The PDK used here is IHP SG13G2 with a modified .lib file: the timing, capacitance and power values were changed, while the .lef, .gds and wire RC files are unchanged. All results below are for the modified .lib, and differ from what the original PDK gives.

<file path="config.mk">
export PLATFORM = ihp-sg13g2
export DESIGN_NAME = bra_predictor
export DESIGN_NICKNAME = d
export VERILOG_FILES = /design/src/rtl/bra_predictor_pkg.sv /design/src/rtl/bra_predictor_sat_counter.sv /design/src/rtl/bra_predictor.sv
export SDC_FILE = /design/constraint.sdc
export NUM_CORES = 1
export LEC_CHECK = 0
export BUFFER_PORTS_ARGS = -buffer_cell sg13g2_buf_2
export CORE_MARGIN = 17
export CORE_UTILIZATION = 50
export CTS_CLUSTER_DIAMETER = 60
export CTS_CLUSTER_SIZE = 4
export DETAILED_ROUTE_END_ITERATION = 8
export LIB_FILES = /design/modified/sg13g2_stdcell_typ_1p20V_25C.lib
export PLACE_DENSITY = 0.88
export SLEW_MARGIN = 10
export SYNTH_ARGS = -nofsm -noshare
export SYNTH_HDL_FRONTEND = slang
export SYNTH_SLANG_ARGS = --single-unit
</file>
<file path="constraint.sdc">
create_clock -name clk -period 7.19 [get_ports clk]
set_clock_uncertainty 0.1 [all_clocks]
set_input_delay 0.719 -clock clk [delete_from_list [all_inputs] [get_ports clk]]
set_output_delay 0.719 -clock clk [all_outputs]
set_load 0.03 [all_outputs]
</file>
<file path="src/rtl/bra_predictor_pkg.sv">
// Shared definitions for the dynamic branch predictor.
package bra_predictor_pkg;

    // Branch opcode used by fetch to qualify f_valid.
    localparam logic [6:0] OP_BRA = 7'b1100011;

    // Predictor indexing modes.
    localparam int BP_MODE_BIMODAL = 0;
    localparam int BP_MODE_GSHARE  = 1;

    // Weakly-taken reset value for a w-bit counter: MSB set, rest clear.
    function automatic logic [31:0] bp_weak_taken(input int w);
        return 32'd1 << (w - 1);
    endfunction

endpackage

</file>
<file path="src/rtl/bra_predictor_sat_counter.sv">
// Saturating up/down next-value logic; holds at all-ones going up and at zero going down.
module bp_sat_counter
    import bra_predictor_pkg::*;
#(
    parameter int W = 2
) (
    input  logic [W-1:0] cnt,
    input  logic         en,
    input  logic         up,
    output logic [W-1:0] nxt
);

    // Step toward the requested direction unless already at that end.
    always_comb begin
        nxt = cnt;
        if (en) begin
            if (up && (cnt != '1))
                nxt = cnt + 1'b1;
            else if (!up && (cnt != '0))
                nxt = cnt - 1'b1;
        end
    end

endmodule

</file>
<file path="src/rtl/bra_predictor.sv">
// Dynamic branch predictor: bimodal or gshare pattern table, speculative GHR
// with checkpoint restore, and saturating resolved/mispredict counters.
module bra_predictor
    import bra_predictor_pkg::*;
#(
    parameter  int ENTRIES = 16,
    parameter  int CNT_W   = 2,
    parameter  int GHR_W   = 4,
    parameter  int MODE    = BP_MODE_BIMODAL,
    parameter  int PERF_W  = 32,
    localparam int IDX_W   = $clog2(ENTRIES)
) (
    input  logic              clk,
    input  logic              rst,
    input  logic              f_valid,
    input  logic [31:0]       f_pc,
    output logic              p_taken,
    output logic [IDX_W-1:0]  p_idx,
    output logic [GHR_W-1:0]  p_ghr,
    input  logic              r_valid,
    input  logic [IDX_W-1:0]  r_idx,
    input  logic [GHR_W-1:0]  r_ghr,
    input  logic              r_taken,
    input  logic              r_mispredict,
    output logic [PERF_W-1:0] perf_pred,
    output logic [PERF_W-1:0] perf_miss
);

    localparam logic [CNT_W-1:0] WEAK_TAKEN = CNT_W'(bp_weak_taken(CNT_W));

    logic [CNT_W-1:0]  tbl_q [ENTRIES];
    logic [CNT_W-1:0]  tbl_d [ENTRIES];
    logic [CNT_W-1:0]  upd_cnt;
    logic [GHR_W-1:0]  ghr_q, ghr_d;
    logic [PERF_W-1:0] perf_pred_q, perf_pred_d;
    logic [PERF_W-1:0] perf_miss_q, perf_miss_d;
    logic [IDX_W-1:0]  pcidx;
    logic              unused_pc;

    // Only the word-index bits of the PC select an entry.
    assign pcidx     = f_pc[IDX_W+1:2];
    assign unused_pc = ^{f_pc[31:IDX_W+2], f_pc[1:0]};

    // Zero-latency lookup; reads the table before any same-cycle update.
    assign p_idx   = (MODE == BP_MODE_GSHARE) ? (pcidx ^ IDX_W'(ghr_q)) : pcidx;
    assign p_taken = tbl_q[p_idx][CNT_W-1];
    assign p_ghr   = ghr_q;

    assign perf_pred = perf_pred_q;
    assign perf_miss = perf_miss_q;

    bp_sat_counter #(.W(CNT_W)) u_tbl_cnt (
        .cnt (tbl_q[r_idx]),
        .en  (r_valid),
        .up  (r_taken),
        .nxt (upd_cnt)
    );

    bp_sat_counter #(.W(PERF_W)) u_perf_pred (
        .cnt (perf_pred_q),
        .en  (r_valid),
        .up  (1'b1),
        .nxt (perf_pred_d)
    );

    bp_sat_counter #(.W(PERF_W)) u_perf_miss (
        .cnt (perf_miss_q),
        .en  (r_valid & r_mispredict),
        .up  (1'b1),
        .nxt (perf_miss_d)
    );

    // Train only the resolved entry.
    always_comb begin
        tbl_d = tbl_q;
        if (r_valid)
            tbl_d[r_idx] = upd_cnt;
    end

    // Mispredict restores from the branch's checkpoint and overrides any
    // wrong-path speculative shift; otherwise fetch shifts in its prediction.
    // Truncating {hist, bit} to GHR_W keeps the newest GHR_W bits and also
    // covers a one-bit history.
    always_comb begin
        ghr_d = ghr_q;
        if (r_valid && r_mispredict)
            ghr_d = GHR_W'({r_ghr, r_taken});
        else if (f_valid)
            ghr_d = GHR_W'({ghr_q, p_taken});
    end

    // Pattern table flops; reset to weakly taken.
    always_ff @(posedge clk or posedge rst) begin
        if (rst) begin
            for (int i = 0; i < ENTRIES; i++)
                tbl_q[i] <= WEAK_TAKEN;
        end else begin
            tbl_q <= tbl_d;
        end
    end

    // History and performance counter flops.
    always_ff @(posedge clk or posedge rst) begin
        if (rst) begin
            ghr_q       <= '0;
            perf_pred_q <= '0;
            perf_miss_q <= '0;
        end else begin
            ghr_q       <= ghr_d;
            perf_pred_q <= perf_pred_d;
            perf_miss_q <= perf_miss_d;
        end
    end

endmodule

</file>
<file path="ihp-sg13g2_excerpts/config.mk">
# Some lines of ihp-sg13g2/config.mk
# A value set with ?= is a default, which the design's own settings replace.
export DONT_USE_CELLS += \
sg13g2_lgcp_1 \
sg13g2_sighold \
sg13g2_slgcp_1 \
sg13g2_dfrbp_2
export MIN_ROUTING_LAYER    ?= Metal2
export MAX_ROUTING_LAYER    ?= Metal5
</file>
<file path="ihp-sg13g2_excerpts/tech.lef">
# Some lines of ihp-sg13g2/lef/sg13g2_tech.lef
LAYER Metal1
  TYPE ROUTING ;
  DIRECTION HORIZONTAL ;
  PITCH 0.42 ;
  WIDTH 0.16 ;
END Metal1
LAYER Metal2
  TYPE ROUTING ;
  DIRECTION VERTICAL ;
  PITCH 0.48 ;
  WIDTH 0.20 ;
END Metal2
LAYER Metal3
  TYPE ROUTING ;
  DIRECTION HORIZONTAL ;
  PITCH 0.42 ;
  WIDTH 0.20 ;
END Metal3
LAYER Metal4
  TYPE ROUTING ;
  DIRECTION VERTICAL ;
  PITCH 0.48 ;
  WIDTH 0.20 ;
END Metal4
LAYER Metal5
  TYPE ROUTING ;
  DIRECTION HORIZONTAL ;
  PITCH 0.42 ;
  WIDTH 0.20 ;
END Metal5
# Some lines of ihp-sg13g2/lef/sg13g2_stdcell.lef
SITE CoreSite
  CLASS CORE ;
  SIZE 0.48 BY 3.78 ;
END CoreSite
</file>
<file path="ihp-sg13g2_excerpts/setRC.tcl">
# Some lines of ihp-sg13g2/setRC.tcl
# Resistance in kohm and capacitance in pF, per um of wire. Final timing uses extracted values instead.
set_layer_rc -layer Metal2 -resistance 2.53519E-03 -capacitance 1.69121E-04
set_layer_rc -layer Metal3 -resistance 1.54329E-03 -capacitance 1.82832E-04
set_layer_rc -layer Metal4 -resistance 6.31424E-04 -capacitance 1.66454E-04
set_layer_rc -layer Metal5 -resistance 6.84051E-04 -capacitance 8.57431E-05
set_wire_rc -signal -resistance 2.07259E-03 -capacitance 1.73072E-04
set_wire_rc -clock -resistance 2.48603E-03 -capacitance 1.44812E-04
</file>
<file path="ihp-sg13g2_excerpts/modified/cells.lib">
/* Modified .lib (not the original IHP SG13G2 values) */
/* Excerpt of the modified library that the flow read. It holds, for a selection of cell families,
   the type with the most total area after synthesis (run 1). Some cells of the worst setup path
   after synthesis (run 1) are included. Some of that path's arcs have their delay table, with only
   the index points near the path's slews and loads. Where several tables fit an arc's edges, the
   slowest sets its delay; tables that set no delay on this path are left out. The other tables are
   samples, cut to their first index points. Everything else is left out. */
/* /design/modified/sg13g2_stdcell_typ_1p20V_25C.lib (modified) */
library (sg13g2_stdcell_typ_1p20V_25C) {
  delay_model : table_lookup;
  capacitive_load_unit (1,pf);
  leakage_power_unit : "1pW";
  time_unit : "1ns";
  voltage_unit : "1V";
  input_threshold_pct_fall : 50;
  input_threshold_pct_rise : 50;
  nom_voltage : 1.2;
  output_threshold_pct_fall : 50;
  output_threshold_pct_rise : 50;
  slew_lower_threshold_pct_fall : 20;
  slew_lower_threshold_pct_rise : 20;
  slew_upper_threshold_pct_fall : 80;
  slew_upper_threshold_pct_rise : 80;
  power_lut_template (POWER_7x7ds1) {
    variable_1 : input_transition_time;
    variable_2 : total_output_net_capacitance;
  }
  lu_table_template (TIMING_DELAY_7x7ds1) {
    variable_1 : input_net_transition;
    variable_2 : total_output_net_capacitance;
  }
  power_lut_template (passive_POWER_7x1ds1) {
    variable_1 : input_transition_time;
  }
  cell (sg13g2_a21oi_1) {
    area : 9.072;
    cell_leakage_power : 140.807;
    pin (Y) {
      direction : "output";
      function : "!((A1*A2)+B1)";
      timing () {
        related_pin : "A1";
        timing_sense : negative_unate;
        timing_type : combinational;
        cell_rise (TIMING_DELAY_7x7ds1) {
          index_1 ("0.0186, 0.0966, 0.174");
          index_2 ("0.001, 0.0234, 0.039");
          values ( \
            "0.0501939, 0.191212, 0.287548", \
            "0.0777331, 0.225943, 0.322732", \
            "0.0928082, 0.255144, 0.353164" \
          );
        }
      }
    }
    pin (A1) {
      direction : "input";
      capacitance : 0.00322489;
    }
    pin (A2) {
      direction : "input";
      capacitance : 0.00326295;
    }
    pin (B1) {
      direction : "input";
      capacitance : 0.00307977;
    }
  }
  cell (sg13g2_and2_1) {
    area : 9.072;
    cell_leakage_power : 140.362;
    pin (X) {
      direction : "output";
      function : "(A*B)";
      timing () {
        related_pin : "A";
        timing_sense : positive_unate;
        timing_type : combinational;
        cell_rise (TIMING_DELAY_7x7ds1) {
          index_1 ("0.0186, 0.0966, 0.174");
          index_2 ("0.001, 0.0234, 0.039");
          values ( \
            "0.125302, 0.255305, 0.337904", \
            "0.186141, 0.317983, 0.400438", \
            "0.226065, 0.359469, 0.442351" \
          );
        }
      }
    }
    pin (A) {
      direction : "input";
      capacitance : 0.00221203;
    }
    pin (B) {
      direction : "input";
      capacitance : 0.00220642;
    }
  }
  cell (sg13g2_buf_1) {
    area : 7.2576;
    cell_leakage_power : 110.317;
    pin (X) {
      direction : "output";
      function : "A";
      timing () {
        related_pin : "A";
        timing_sense : positive_unate;
        timing_type : combinational;
        cell_rise (TIMING_DELAY_7x7ds1) {
          index_1 ("0.0186, 0.0966, 0.174, 0.3294");
          index_2 ("0.0234, 0.039");
          values ( \
            "0.136072, 0.187491", \
            "0.176089, 0.227592", \
            "0.201519, 0.252925", \
            "0.239191, 0.290499" \
          );
        }
      }
    }
    pin (A) {
      direction : "input";
      capacitance : 0.00221812;
    }
  }
  cell (sg13g2_dfrbpq_1) {
    area : 48.9888;
    cell_leakage_power : 658.566;
    pin (Q) {
      direction : "output";
      function : "IQ";
      timing () {
        related_pin : "CLK";
        timing_sense : non_unate;
        timing_type : rising_edge;
        cell_rise (TIMING_DELAY_7x7ds1) {
          index_1 ("0.0186, 0.0966");
          index_2 ("0.001, 0.0234");
          values ( \
            "0.239157, 0.338981", \
            "0.296641, 0.397344" \
          );
        }
      }
    }
    pin (CLK) {
      direction : "input";
      capacitance : 0.00246502;
      internal_power () {
        rise_power (passive_POWER_7x1ds1) {
          index_1 ("0.0186, 0.0966, 0.174");
          values ( \
            "0.0114887, 0.0110869, 0.0111144" \
          );
        }
      }
    }
    pin (D) {
      direction : "input";
      capacitance : 0.00126346;
    }
    pin (RESET_B) {
      direction : "input";
      capacitance : 0.00452713;
    }
    ff (IQ,IQN) {
      clear : "RESET_B'";
      clocked_on : "CLK";
      next_state : "D";
    }
  }
  cell (sg13g2_inv_1) {
    area : 5.4432;
    cell_leakage_power : 83.1642;
    pin (Y) {
      direction : "output";
      function : "!(A)";
      timing () {
        related_pin : "A";
        timing_sense : negative_unate;
        timing_type : combinational;
        cell_rise (TIMING_DELAY_7x7ds1) {
          index_1 ("0.0186, 0.0966");
          index_2 ("0.001, 0.0234");
          values ( \
            "0.0283793, 0.117158", \
            "0.0549701, 0.175783" \
          );
        }
      }
    }
    pin (A) {
      direction : "input";
      capacitance : 0.0030395;
    }
  }
  cell (sg13g2_mux2_1) {
    area : 18.144;
    cell_leakage_power : 325.167;
    pin (X) {
      direction : "output";
      function : "(!S*A0)+(S*A1)";
      timing () {
        related_pin : "A1";
        timing_sense : positive_unate;
        timing_type : combinational;
        cell_rise (TIMING_DELAY_7x7ds1) {
          index_1 ("0.0186, 0.0966, 0.174");
          index_2 ("0.001, 0.0234, 0.039");
          values ( \
            "0.100609, 0.200168, 0.259517", \
            "0.145357, 0.247141, 0.306702", \
            "0.17536, 0.280579, 0.340326" \
          );
        }
      }
      timing () {
        related_pin : "S";
        timing_sense : negative_unate;
        timing_type : combinational;
        when : "(A0 * !A1)";
        cell_fall (TIMING_DELAY_7x7ds1) {
          index_1 ("0.174, 0.3294");
          index_2 ("0.001, 0.0234");
          values ( \
            "0.262842, 0.352448", \
            "0.304344, 0.394078" \
          );
        }
      }
      internal_power () {
        related_pin : "S";
        rise_power (POWER_7x7ds1) {
          index_1 ("0.0186, 0.0966");
          index_2 ("0.001, 0.0234");
          values ( \
            "0.0110737, 0.011538", \
            "0.0109622, 0.011403" \
          );
        }
      }
    }
    pin (A0) {
      direction : "input";
      capacitance : 0.00272494;
    }
    pin (A1) {
      direction : "input";
      capacitance : 0.00282692;
    }
    pin (S) {
      direction : "input";
      capacitance : 0.0049493;
    }
  }
  cell (sg13g2_mux4_1) {
    area : 38.1024;
    pin (X) {
      direction : "output";
      function : "(A0*(!S0*!S1))+(A1*(S0*!S1))+(A2*(!S0*S1))+(A3*(S0*S1))";
      timing () {
        related_pin : "A1";
        timing_sense : positive_unate;
        timing_type : combinational;
        cell_fall (TIMING_DELAY_7x7ds1) {
          index_1 ("0.0186, 0.0966");
          index_2 ("0.001, 0.0234, 0.039");
          values ( \
            "0.220026, 0.328198, 0.381479", \
            "0.261577, 0.36984, 0.423698" \
          );
        }
      }
    }
    pin (A0) {
      direction : "input";
      capacitance : 0.00272675;
    }
    pin (A1) {
      direction : "input";
      capacitance : 0.00270455;
    }
    pin (A2) {
      direction : "input";
      capacitance : 0.00272543;
    }
    pin (A3) {
      direction : "input";
      capacitance : 0.00278595;
    }
    pin (S0) {
      direction : "input";
      capacitance : 0.0080838;
    }
    pin (S1) {
      direction : "input";
      capacitance : 0.00491769;
    }
  }
  cell (sg13g2_nand2_1) {
    area : 7.2576;
    cell_leakage_power : 125.931;
    pin (Y) {
      direction : "output";
      function : "!(A*B)";
      timing () {
        related_pin : "A";
        timing_sense : negative_unate;
        timing_type : combinational;
        cell_rise (TIMING_DELAY_7x7ds1) {
          index_1 ("0.0186, 0.0966");
          index_2 ("0.001, 0.0234, 0.039");
          values ( \
            "0.040438, 0.154611, 0.231571", \
            "0.077796, 0.230533, 0.310238" \
          );
        }
      }
    }
    pin (A) {
      direction : "input";
      capacitance : 0.00242418;
    }
    pin (B) {
      direction : "input";
      capacitance : 0.00250162;
    }
  }
  cell (sg13g2_nor2_1) {
    area : 7.2576;
    cell_leakage_power : 97.0205;
    pin (Y) {
      direction : "output";
      function : "!(A+B)";
      timing () {
        related_pin : "B";
        timing_sense : negative_unate;
        timing_type : combinational;
        cell_rise (TIMING_DELAY_7x7ds1) {
          index_1 ("0.0186, 0.0966");
          index_2 ("0.001, 0.0234");
          values ( \
            "0.0595454, 0.282045", \
            "0.0979747, 0.341356" \
          );
        }
      }
    }
    pin (A) {
      direction : "input";
      capacitance : 0.0031319;
    }
    pin (B) {
      direction : "input";
      capacitance : 0.00300663;
    }
  }
  cell (sg13g2_nor2b_1) {
    area : 9.072;
    pin (Y) {
      direction : "output";
      function : "!(A+!B_N)";
      timing () {
        related_pin : "A";
        timing_sense : negative_unate;
        timing_type : combinational;
        cell_rise (TIMING_DELAY_7x7ds1) {
          index_1 ("0.0186, 0.0966, 0.174");
          index_2 ("0.001, 0.0234, 0.039");
          values ( \
            "0.059341, 0.282388, 0.43387", \
            "0.0978669, 0.341645, 0.49332", \
            "0.118635, 0.397827, 0.551895" \
          );
        }
      }
    }
    pin (A) {
      direction : "input";
      capacitance : 0.00301118;
    }
    pin (B_N) {
      direction : "input";
      capacitance : 0.00233391;
    }
  }
  cell (sg13g2_nor3_1) {
    area : 9.072;
    pin (Y) {
      direction : "output";
      function : "!(A+B+C)";
      timing () {
        related_pin : "C";
        timing_sense : negative_unate;
        timing_type : combinational;
        cell_fall (TIMING_DELAY_7x7ds1) {
          index_1 ("0.0186, 0.0966, 0.174");
          index_2 ("0.001, 0.0234");
          values ( \
            "0.0400917, 0.123156", \
            "0.0796713, 0.200664", \
            "0.100481, 0.258362" \
          );
        }
      }
    }
    pin (A) {
      direction : "input";
      capacitance : 0.00310131;
    }
    pin (B) {
      direction : "input";
      capacitance : 0.00311293;
    }
    pin (C) {
      direction : "input";
      capacitance : 0.00298572;
    }
  }
  cell (sg13g2_o21ai_1) {
    area : 9.072;
    cell_leakage_power : 186.161;
    pin (Y) {
      direction : "output";
      function : "!((A1+A2)*B1)";
      timing () {
        related_pin : "A1";
        timing_sense : negative_unate;
        timing_type : combinational;
        cell_rise (TIMING_DELAY_7x7ds1) {
          index_1 ("0.0186, 0.0966");
          index_2 ("0.001, 0.0234, 0.039");
          values ( \
            "0.132346, 0.442781, 0.655348", \
            "0.18879, 0.506943, 0.720071" \
          );
        }
      }
    }
    pin (A1) {
      direction : "input";
      capacitance : 0.00300068;
    }
    pin (A2) {
      direction : "input";
      capacitance : 0.00297313;
    }
    pin (B1) {
      direction : "input";
      capacitance : 0.00285657;
    }
  }
  cell (sg13g2_or4_1) {
    area : 14.5152;
    cell_leakage_power : 219.673;
    pin (X) {
      direction : "output";
      function : "(A+B+C+D)";
      timing () {
        related_pin : "A";
        timing_sense : positive_unate;
        timing_type : combinational;
        cell_rise (TIMING_DELAY_7x7ds1) {
          index_1 ("0.0186, 0.0966");
          index_2 ("0.001, 0.0234, 0.039");
          values ( \
            "0.12159, 0.246944, 0.326477", \
            "0.199134, 0.324212, 0.403772" \
          );
        }
      }
    }
    pin (A) {
      direction : "input";
      capacitance : 0.00271724;
    }
    pin (B) {
      direction : "input";
      capacitance : 0.00262201;
    }
    pin (C) {
      direction : "input";
      capacitance : 0.00258761;
    }
    pin (D) {
      direction : "input";
      capacitance : 0.0025014;
    }
  }
  cell (sg13g2_xnor2_1) {
    area : 14.5152;
    cell_leakage_power : 222.034;
    pin (Y) {
      direction : "output";
      function : "!(A^B)";
      timing () {
        related_pin : "A";
        timing_sense : non_unate;
        timing_type : combinational;
        cell_rise (TIMING_DELAY_7x7ds1) {
          index_1 ("0.0186, 0.0966");
          index_2 ("0.001, 0.0234");
          values ( \
            "0.069083, 0.236747", \
            "0.104061, 0.2776" \
          );
        }
      }
      internal_power () {
        related_pin : "B";
        rise_power (POWER_7x7ds1) {
          index_1 ("0.0186, 0.0966");
          index_2 ("0.001, 0.0234, 0.039");
          values ( \
            "0.0122502, 0.0121993, 0.0119213", \
            "0.0117309, 0.0119737, 0.0119147" \
          );
        }
      }
    }
    pin (A) {
      direction : "input";
      capacitance : 0.00652128;
    }
    pin (B) {
      direction : "input";
      capacitance : 0.00590244;
    }
  }
}
</file>
(results with the modified .lib)
-- Word level (Yosys, flattened, before mapping)
Index checks and enable logic that the tools add are counted.
- output and inout port bits: 73
- logic and storage cells: 55
- bits of input ports: 46
- bits in registers: 100
- equality and inequality tests: 3
- reductions and logical operators: 9
- magnitude comparators: 3
- bitwise operators: 3
- add/subtract/negate cells: 4
- multiplexer cells: 14
- operator list (cell ; count):
    32-bit by 1-bit adder with 32-bit output (second input constant) ; 2
    32-bit != test (second input constant) ; 2
    32-bit bitwise mux ; 1
    2-bit binary-select mux with 4-bit select ; 2
    2-bit 2-to-1 mux ; 8
    5-bit >= comparator (second input constant) ; 2
    4-bit NOT with 5-bit output ; 2
    2-bit demux with 4-bit select ; 1
    4-bit 2-to-1 mux ; 2
    5-bit by 1-bit less-than comparator with 1-bit output (second input constant) ; 1
    1-bit logical AND ; 4
    2-bit AND reduction ; 2
    2-bit nonzero test ; 2
    2-bit by 1-bit adder with 2-bit output (second input constant) ; 1
    2-bit != test (second input constant) ; 1
    2-bit by 1-bit subtractor with 2-bit output (second input constant) ; 1
    1-bit bitwise AND ; 1
    1-bit zero test ; 1

-- Longest topological paths before layout
Gate-level depths: netlist (run 1).
- depth after elaboration: 10
- mapped depth: 9
- mapped depth without buffers: 6

-- Hierarchy
A second synthesis (run 1) with hierarchy kept.
- cell total of the unflattened synthesis: 670
- area, all modules: 11375.8 um^2
- by module, submodules not included (module ; sequential area each (um^2) ; instances ; area each (um^2) ; cells an instance):
    bra_predictor ; 4898.9 ; 1 ; 6624.4 ; 205
    bp_sat_counter at u_perf_miss ... ; 0.0 ; 2 ; 2334.9 ; 228
    bp_sat_counter at u_tbl_cnt ; 0.0 ; 1 ; 81.6 ; 9

-- Worst setup path after synthesis (run 1)
Ideal clock, no wire load.
- kind: input-to-reg
- start point: in r_idx[1]
- end point: reg tbl_q[11] (netlist name)
- required time: 6.902 ns
- setup slack: 4.319 ns
- setup time: 0.188 ns
- arrival: 2.583 ns
- path buffers: 3
- stages on the path: 9
- cells stage by stage: buf_1 -> buf_1 -> mux2_1 -> mux4_1 -> nor2b_1 -> nor3_1 -> nor2_1 -> buf_1 -> mux2_1
- longest elaborated chain between the ends: 10
- elaborated cells on any way between the ends: 19
- those cells by class: 2 x add/sub; 2 x order compare; 1 x eq/ne; 9 x mux; 1 x bitwise; 4 x reduce/logical
- ends and longest elaborated chain (element ; line ; source):
    start: declaration ; bra_predictor.sv:21 ; input logic [IDX_W-1:0] r_idx,
    4-bit NOT with 5-bit output (implied by the code) * ; bra_predictor.sv:53, bra_predictor.sv:77 ;
    branches (longest 8 deep; another with 2-bit by 1-bit subtractor with 2-bit output) ; -- ;
    32-bit bitwise mux * ; bra_predictor.sv:77 ; tbl_d[r_idx] = upd_cnt;
    end signal: assignment ; bra_predictor.sv:98 ; tbl_q <= tbl_d;
    end: declaration ; bra_predictor.sv:31 ; logic [CNT_W-1:0] tbl_q [ENTRIES];
Every way passes the cells marked *. The select of a mux whose other input is x is not followed.
A chain may end at the register's enable or synchronous reset.

-- Worst setup path after layout (run 1)
- start point: reg perf_pred_q[12] (netlist: perf_pred[12])
- end point: reg perf_pred_q[26] (netlist: perf_pred[26])
- longest elaborated chain between the ends: 2
- elaborated cells on any way between the ends: 3
- those cells by class: 1 x add/sub; 1 x eq/ne; 1 x reduce/logical
- ends and longest elaborated chain (element ; line ; source):
    start: declaration ; bra_predictor.sv:35 ; logic [PERF_W-1:0] perf_pred_q, perf_pred_d;
    start signal: assignment ; bra_predictor.sv:110 ; perf_pred_q <= perf_pred_d;
    branches (longest 2 deep; another with 32-bit by 1-bit adder with 32-bit output) ; -- ;
Several ways; the timed one is not identified.

-- Use of the excerpt's cells after synthesis (run 1)
- instances and area (cell type ; count ; area of all instances (um^2)):
    dfrbpq_1 ; 100 ; 4898.9
    mux2_1 ; 47 ; 852.8
    xnor2_1 ; 32 ; 464.5
    mux4_1 ; 11 ; 419.1
    nor2_1 ; 33 ; 239.5
    nand2_1 ; 28 ; 203.2
    a21oi_1 ; 19 ; 172.4
    and2_1 ; 16 ; 145.2
    buf_1 ; 20 ; 145.2
    nor3_1 ; 16 ; 145.2
    inv_1 ; 14 ; 76.2
    nor2b_1 ; 7 ; 63.5
    o21ai_1 ; 5 ; 45.4
    or4_1 ; 3 ; 43.5
    other types (17) ; 85 ; 994.3
    all cells ; 436 ; 8908.7

-- Worst setup path after synthesis (run 1), arc by arc
Ideal clock, no wire load.
- kind: input-to-reg
- arrival at the input port: 0.7190 ns
- arcs (cell type ; timing arc ; edges ; input slew (ns) ; fanout ; load capacitance (pF) ; arc delay (ns)):
    buf_1 ; A->X ; rise->rise ; 0.0000 ; 7 ; 0.0322 ; 0.1556
    buf_1 ; A->X ; rise->rise ; 0.1642 ; 10 ; 0.0387 ; 0.2488
    mux2_1 ; S->X ; rise->fall ; 0.1960 ; 1 ; 0.0027 ; 0.2754
    mux4_1 ; A1->X ; fall->fall ; 0.0473 ; 4 ; 0.0111 ; 0.2841
    nor2b_1 ; A->Y ; fall->rise ; 0.0930 ; 1 ; 0.0031 ; 0.1185
    nor3_1 ; C->Y ; rise->fall ; 0.0988 ; 1 ; 0.0029 ; 0.0908
    nor2_1 ; B->Y ; fall->rise ; 0.0629 ; 7 ; 0.0195 ; 0.2745
    buf_1 ; A->X ; rise->rise ; 0.2994 ; 10 ; 0.0287 ; 0.2493
    mux2_1 ; A1->X ; rise->rise ; 0.1497 ; 1 ; 0.0012 ; 0.1671
- arrival: 2.5831 ns
- required time: 6.9016 ns
- setup slack: 4.3185 ns

(results with the modified .lib)
==> results.cfg, run 1 <==
[clock_network]
cts.sinks = 100
postCtsSetupRepairBufs = 0
clk_latency_ns = 0.41
clk_pin_slew_ns = 0.04
numCtsBuffers = 17
htree_levels = 4
postCtsHoldBufs = 0
cts.path.max_buffers = 2
post_cts_resized = 0
tritoncts = done
cts_root_buffer = buf_4

[pwr]
p_total_mw = 1.53
p_leak_nw = 717
p_int_mw = 1.23
ir_worst_vdd_v = 0.000737
clkPwrFrac = 0.219
net-switching-power_mw = 0.293
power.density_nw_per_um2 = 149
switching_share = 0.192
p_seq_frac = 0.627
pwr-share-comb = 0.154

[routing]
viasPerCell = 6.51
vias = 3639
drtIter0Drc = 204
firstDrtPassIters = 5
drc = 0
metal3_length_um = 6730
ant_nets = 0
wl_per_cell_um = 29.7
drt-total-wl_um = 16600
dr_wl_metal4_um = 461
drt-metal2-wl_um = 9410

[final_layout]
num-nets-final = 595
final_layout_size_suffix_gt1_frac = 0.220
antennaDiodeCount = 0
fill_cells = 851
multi_input_area_um2 = 3740
syn2layout_area_growth_pct = 14.9
seqCellArea_um2 = 4900
final_util = 0.599

[worst_setup_path]
cp_cell_sequence = and4_1 -> nand4_1 -> or4_1 -> nor3_1 -> and3_1 -> xor2_1
max_stage_delay_ns = 0.72
critPathKind = reg2reg
arrival_ns = 3.49
crit_required_ns = 7.30
cp_max_fo = 6
endpoint_kind = register
cp-start-kind = register
slowest_stage = or4_1

[logic_synthesis]
synth_area_leaders = dfrbpq_1 55%, mux2_1 9.6%, xnor2_1 5.2%
ys_seq_area_frac = 0.550
synth-seq-cells = 100
synthFlopType = dfrbpq_1
synth_most_common_cell = dfrbpq_1
synth_cell_types = 31
syn_nets = 482
ys.warnings.count = 1
synth_top_area_cell = dfrbpq_1
synth_top_area_frac = 0.550
synth_area_um2 = 8910
ys_top_cells_by_count = 100 x dfrbpq_1, 47 x mux2_1, 33 x nor2_1
syn_avg_cell_area_um2 = 20.4
syn_inst = 436

[sta]
drv_slew = 0
rsz0062_at_grt = no
max_slew.worst_pin.slew_ns = 0.611
tns_ns = 0
hold_violations = 0
relSlewSlack = 0.756
fmaxAchievable_mhz = 297
post-route-min-period_ns = 3.37
setup_viol = 0
finalCritPeriodShare = 0.469
drv_fanout = 1

[placed_design]
place.gp.congestion = 0.500
detailed_place_hpwl_um = 12900
port_buffers = 89

[floorplan]
core_um2 = 17100
fp.dieArea_um2 = 28000
die_w_um = 167
core.rowCount = 34
tap_cells = 0
start_util = 0.521
fp.dieH_um = 167
num_io_pins = 119

[run_status]
failed_checks = fanout limit
status = complete, but fails checks

[min_path]
hold_path.class = reg2reg

[global_route]
grt_pass1_wl_um = 26600
grtUsageTotal = 0.0826
antenna_found_initial = 0
grt_max_degree = 17
overflow = 0
grt_pass1_vias = 3805

[job]
drv_cap = 0
-- stage by stage --
| step | cell area [µm²] | worst slack, ns | hold WS (ns) | cells |
|---|---|---|---|---|
| 2_1_floorplan | 8910 | 3.75 | 0.350 | 436 |
| 3_3_place_gp | 9740 | 4.02 | 0.328 | 530 |
| 3_5_place_dp | 9740 | 3.90 | 0.337 | 530 |
| 4_1_cts | 10200 | 3.82 | 0.356 | 559 |
| 5_1_grt | 10200 | 3.56 | 0.368 | 559 |
| 6_report | 10200 | 3.82 | 0.351 | 559 |
-- layer usage --
layer | part of all wire | up-vias | track usage
Metal1 | - | 1844 | -
Metal3 | 0.41 | 88 | 0.116
Metal4 | 0.028 | 0 | 0.00178
Metal2 | 0.57 | 1707 | 0.226
Metal5 | 0 | - | 0
-- layout make-up --
type,instances,area share
clock buffer,29,0.0489
inverter,15,0.00815
multi-input combinational,298,0.366
sequential,100,0.479
timing repair buffer,117,0.0987
-- cells by family after synthesis --
group,Yosys count,synth area share
compound gates,29,0.0314
xor+xnor,47,0.0766
buf+inv,38,0.0299
flops,100,0.550
mux,58,0.143
simple gates,164,0.169
-- path summary, 6_finish.rpt --
path,to,start,cells past startpoint,slack [ns]
setup / recovery,perf_pred[26],perf_pred[12],6,3.82
hold / removal,perf_pred[17],perf_pred[17],1,0.35
setup reg to reg,perf_pred[26],perf_pred[12],6,3.82
hold reg to reg,perf_pred[17],perf_pred[17],1,0.35
max in group asynchronous,tbl_q[4],rst,5,5.31
min in group asynchronous,perf_miss[27],rst,2,0.77
-- cells in the final DEF, fill, tap and decap left out --
master    netlist  routed
o21ai_1         5       5
and2_1         16      16
xor2_1         15      15
nand4_1        13      13
a22oi_1         1       1
buf_4           2       1
or2_1           4       4
nor2_1         33      33
a21oi_1        19      19
and4_1          6       6
xnor2_1        32      32
nand3_1        20      20
buf_2           1     101
nor4_2          2       2
inv_1          14      14
mux4_1         11      11
nand3b_1        1       1
a21o_1          4       4
dfrbpq_1      100     100
nor4_1          2       2
nor3_2          1       1
buf_1          20      28
nand2b_1        7       7
nor2b_1         7       7
inv_2           1       1
or3_2           1       1
or4_1           3       3
mux2_1         47      47
nand2_1        28      28
and3_1          4       4
nor3_1         16      16
buf_8           0      16
-- flip-flops by register name, summed over array words and instances (netlist names) --
register   flops
p_ghr          4
perf_pred     32
perf_miss     32
tbl_q         32
-- power by group through the flow --
stage	combinational (mW)	sequential, mW	clock (mW)
finish	0.235	0.959	0.335
global route	0.253	0.968	0.362
CTS	0.237	0.959	0.340
detailed placement	0.236	0.968	0
global placement	0.226	0.962	0
floorplan	0.140	0.990	0
-- worst max-delay path: cells and delay by family, from the launching register on --
family / cells / cell delay (ns)
AND/OR/NAND/NOR: 5 / 2.58
XOR/XNOR: 1 / 0.14
flip-flops: 1 / 0.35
(Power assumes the default switching activity.)
==> inputs of run 2 (changes only) <==
==> constraint.sdc (replaced) <==
create_clock -name clk -period 3.5 [get_ports clk]
set_clock_uncertainty 0.1 [all_clocks]
set_input_delay 0.35 -clock clk [delete_from_list [all_inputs] [get_ports clk]]
set_output_delay 0.35 -clock clk [all_outputs]
set_load 0.03 [all_outputs]
(results with the modified .lib)
==> run 2 against run 1 <==
- the run still ends with fanout limit unresolved
- worst setup slack lost 3.4 ns
- non-clock buffer count grew 3
- global-route usage shrank 0.29 points
- register-to-register slack lost 3.4 ns
- utilization grew 0.13 points
- critical path type unchanged
- largest power group unchanged
==> results.cfg, run 2 (same netlist as run 1, synthesis figures left out) <==
[run_status]
status = complete, but fails checks
failed_checks = fanout limit

[clock_network]
postCtsSetupRepairBufs = 0
post_cts_resized = 0
htree_levels = 4
clk_pin_slew_ns = 0.04
numCtsBuffers = 17
postCtsHoldBufs = 0
cts.sinks = 100
cts_root_buffer = buf_4
cts.path.max_buffers = 2
clk_latency_ns = 0.41
tritoncts = done

[pwr]
p_int_mw = 2.54
clkPwrFrac = 0.217
net-switching-power_mw = 0.588
pwr-share-comb = 0.153
p_seq_frac = 0.630
p_leak_nw = 717
ir_worst_vdd_v = 0.0134
switching_share = 0.188
power.density_nw_per_um2 = 305

[floorplan]
die_w_um = 167
tap_cells = 0
fp.dieArea_um2 = 28000
core.rowCount = 34
core_um2 = 17100
start_util = 0.521
fp.dieH_um = 167
num_io_pins = 119

[final_layout]
num-nets-final = 598
final_layout_size_suffix_gt1_frac = 0.219
antennaDiodeCount = 0
layout_commonest_cell = buf_2
mostFrequentLayoutCells = 101 x buf_2, 100 x dfrbpq_1, 47 x mux2_1, 33 x nor2_1, 32 x xnor2_1
syn2layout_area_growth_pct = 15.2

[worst_setup_path]
rr_startpoint = perf_pred[0]
cp_max_fo = 6
reg2reg_to = perf_pred[26]
r2r_setup_slack_ns = 0.46
endpoint_kind = register
cp_cell_sequence = and4_1 -> nand4_1 -> or4_1 -> nor3_1 -> and3_1 -> xor2_1
rr_worst_depth = 6
arrival_ns = 3.15
endpoint = perf_pred[26]
critPathKind = reg2reg
crit_required_ns = 3.60
crit_cells = 6
startpoint = perf_pred[0]
max_stage_delay_ns = 0.60
cp-start-kind = register
crit_family = simple AND/OR/NAND/NOR gates
slowest_stage = or4_1
cp_num_buf_inv = 0

[global_route]
grtUsageTotal = 0.0797
antenna_found_initial = 0
grt_max_degree = 17
overflow = 0
grt_pass1_vias = 3714
grt_pass1_wl_um = 25600

[min_path]
hold_path.class = in2reg

[routing]
wl_per_cell_um = 28.5
drc = 0
drt-total-wl_um = 16000
drtIter0Drc = 193
viasPerCell = 6.27
vias = 3522
ant_nets = 0
firstDrtPassIters = 4

[sta]
rsz0062_at_grt = no
drv_fanout = 1
fmaxAchievable_mhz = 329
setup_viol = 0
tns_ns = 0
post-route-min-period_ns = 3.04
relSlewSlack = 0.800
max_slew.worst_pin.slew_ns = 0.502
drv_slew = 0
finalCritPeriodShare = 0.870
hold_violations = 0
fin_ws_ns = 0.457

[job]
drv_cap = 0

[placed_design]
port_buffers = 89
dp_worst_setup_slack_ns = 0.526
detailed_place_hpwl_um = 12700
place.gp.congestion = 0.500
==> run 2: power by group through the flow <==
stage	clock, mW	sequential (mW)	combinational (mW)
floorplan	0	2.03	0.288
detailed placement	0	1.99	0.479
CTS	0.692	1.97	0.482
global route	0.741	1.99	0.513
global placement	0	1.98	0.466
finish	0.679	1.97	0.477
==> run 2: worst min-delay path by stage <==
stage	start	to	slack (ns)	depth (start not counted)
final	r_ghr[0]	p_ghr[1]	0.10	3
after global routing	r_ghr[0]	p_ghr[1]	0.08	3
after CTS	r_ghr[0]	p_ghr[1]	0.09	3
after detailed placement	perf_pred[17]	perf_pred[17]	0.33	1
after global placement	perf_pred[7]	perf_pred[7]	0.33	2
after floorplan	tbl_q[12]	tbl_q[12]	0.35	1
==> run 2: per-stage QoR <==
stage / utilization / instance area, µm² / hold slack (ns) / cells / power (mW)
floorplan: - / 8910 / 0.350 / 436 / 2.32
CTS: 0.600 / 10300 / 0.0893 / 562 / 3.14
finish: 0.600 / 10300 / 0.102 / 562 / 3.12
detailed placement: 0.571 / 9760 / 0.328 / 533 / 2.47
global placement: 0.571 / 9760 / 0.327 / 533 / 2.44
global route: 0.600 / 10300 / 0.0827 / 562 / 3.24
==> run 2: layout make-up <==
class	instances	area [µm²]
clock buffers	29	501
inverters	15	83.5
repair buffers	120	1030
multi-input cells	298	3740
fillers	845	6830
flip-flops and latches	100	4900
==> run 2: worst register-to-register path: stages, from the launching register on <==
cell	delay, ns
dfrbpq_1	0.36
and4_1	0.45
nand4_1	0.39
or4_1	0.60
nor3_1	0.40
and3_1	0.41
xor2_1	0.15
==> run 2: metal layers <==
layer,track usage,routed length (µm),part of all wire
Metal5,0,0,0
Metal3,0.113,6490,0.40
Metal4,0.000648,288,0.018
Metal2,0.218,9260,0.58
==> inputs of run 3 (changes only) <==
--- a/config.mk
+++ b/config.mk
@@ -6,13 +6,16 @@
 export NUM_CORES = 1
 export LEC_CHECK = 0
 export BUFFER_PORTS_ARGS = -buffer_cell sg13g2_buf_2
+export CELL_PAD_IN_SITES_DETAIL_PLACEMENT = 0
+export CELL_PAD_IN_SITES_GLOBAL_PLACEMENT = 1
+export CORE_ASPECT_RATIO = 0.6
 export CORE_MARGIN = 17
-export CORE_UTILIZATION = 50
+export CORE_UTILIZATION = 45
 export CTS_CLUSTER_DIAMETER = 60
 export CTS_CLUSTER_SIZE = 4
 export DETAILED_ROUTE_END_ITERATION = 8
 export LIB_FILES = /design/modified/sg13g2_stdcell_typ_1p20V_25C.lib
-export PLACE_DENSITY = 0.88
+export PLACE_DENSITY = 0.94
 export SLEW_MARGIN = 10
 export SYNTH_ARGS = -nofsm -noshare
 export SYNTH_HDL_FRONTEND = slang
(results with the modified .lib)
==> run 3 against run 2 <==
- the flow still finishes with violations (fanout limit)
- first-iteration DRC count is 13% lower
- global-route usage shrank 0.67 points
- utilization shrank 4.6 points
- sequential share of layout area is 1.6 points lower
- worst hold slack gained 0.070 ns
- power up 14%
- cell count up 0.18%
- non-clock buffer count is 1 higher
- worst setup slack got worse by 0.028 ns
- critical path type unchanged
==> results.cfg, run 3 (same netlist as run 1, synthesis figures left out) <==
[run_status]
status = complete, but fails checks
failed_checks = fanout limit

[floorplan]
die_w_um = 216
fp.dieArea_um2 = 30800
start_util = 0.465
core_um2 = 19200
tap_cells = 0
num_io_pins = 119
core.rowCount = 28
fp.dieH_um = 143

[worst_setup_path]
rr_worst_depth = 7
cp_num_buf_inv = 1
rr_startpoint = perf_pred[0]
arrival_ns = 3.13
cp_max_fo = 6
crit_required_ns = 3.56
critPathKind = reg2reg
endpoint_kind = register
reg2reg_to = perf_pred[30]
max_stage_delay_ns = 0.52
r2r_setup_slack_ns = 0.43
cp-start-kind = register
slowest_stage = nor3_1
cp_cell_sequence = and4_1 -> nand4_1 -> buf_1 -> or4_1 -> nor3_1 -> nand2_1 -> mux2_1
crit_family = simple AND/OR/NAND/NOR gates

[pwr]
ir_worst_vdd_v = 0.00804
p_total_mw = 3.55
p_leak_nw = 891
power.density_nw_per_um2 = 334

[sta]
post-route-min-period_ns = 3.07
relSlewSlack = 0.766
fmaxAchievable_mhz = 326
rsz0062_at_grt = no
tns_ns = 0
setup_viol = 0
max_slew.worst_pin.slew_ns = 0.586
drv_fanout = 1
whs_ns = 0.172
hold_violations = 0
finalCritPeriodShare = 0.877
drv_slew = 0

[min_path]
min_from = r_ghr[2]
hold_path.class = in2reg
hold_depth = 3
hold_end = p_ghr[3]

[routing]
vias = 3580
drtIter0Drc = 168
firstDrtPassIters = 4
drc = 0
wl_per_cell_um = 29.3
drt-total-wl_um = 16500
ant_nets = 0
viasPerCell = 6.36

[final_layout]
num-nets-final = 599
syn2layout_area_growth_pct = 19.2
final_util = 0.555
layout_commonest_cell = buf_2
antennaDiodeCount = 0
mostFrequentLayoutCells = 101 x buf_2, 100 x dfrbpq_1, 47 x mux2_1, 33 x nor2_1
final_layout_size_suffix_gt1_frac = 0.218

[global_route]
grtUsageTotal = 0.0730
overflow = 0
antenna_found_initial = 0
grt_pass1_vias = 3772
grt_max_degree = 17
grt_pass1_wl_um = 25600

[placed_design]
place.gp.congestion = 0.506
port_buffers = 89
detailed_place_hpwl_um = 13000

[clock_network]
clk_latency_ns = 0.35
numCtsBuffers = 17
postCtsSetupRepairBufs = 0
cts_root_buffer = buf_8
postCtsHoldBufs = 0
clk_pin_slew_ns = 0.04
tritoncts = done
htree_levels = 4
cts.path.max_buffers = 2
post_cts_resized = 0
cts.sinks = 100

[job]
drv_cap = 0
run 3: how the worst max path moves through the flow:
stage                  start             to  slack (ns)  depth (start not counted)
2_1_floorplan            rst       p_ghr[0]        0.43                          1
3_3_place_gp   perf_pred[12]  perf_pred[26]        0.60                          6
3_5_place_dp   perf_pred[12]  perf_pred[30]        0.49                          6
4_1_cts        perf_pred[12]  perf_pred[30]        0.46                          6
5_1_grt         perf_pred[0]  perf_pred[30]        0.21                          7
6_report        perf_pred[0]  perf_pred[30]        0.43                          7
run 3: final cells by class:
cell class / count / area (µm²)
multi-input cells: 298 / 3740
inverters: 15 / 83.5
flip-flops and latches: 100 / 4900
repair buffers: 121 / 1040
clock buffers: 29 / 858
fillers: 975 / 8530
run 3: where the power goes:
group          internal (mW)  switching (mW)  total, mW
sequential              1.87           0.106       1.98
combinational          0.254           0.233      0.487
clock                  0.760           0.323       1.08
run 3: worst register-to-register path, delay by kind of cell, from the launching register on:
family / cells / stage delay (ns)
buffers and inverters: 1 / 0.17
flip-flops: 1 / 0.36
multiplexers: 1 / 0.25
AND/OR/NAND/NOR: 5 / 2.00
run 3: metrics by stage:
step | std cells | instance area, µm² | setup WS [ns]
after floorplan | 436 | 8910 | 0.433
after global placement | 534 | 9770 | 0.603
after detailed placement | 534 | 9770 | 0.492
after CTS | 563 | 10600 | 0.457
after global routing | 563 | 10600 | 0.210
final | 563 | 10600 | 0.429
run 3: per-layer routing:
metal	part of all wire	wire length, µm	vias up	global-route usage
Metal1	-	-	1848	-
Metal2	0.50	8230	1674	0.174
Metal3	0.49	8060	58	0.124
Metal4	0.014	226	0	0
Metal5	0	0	-	0
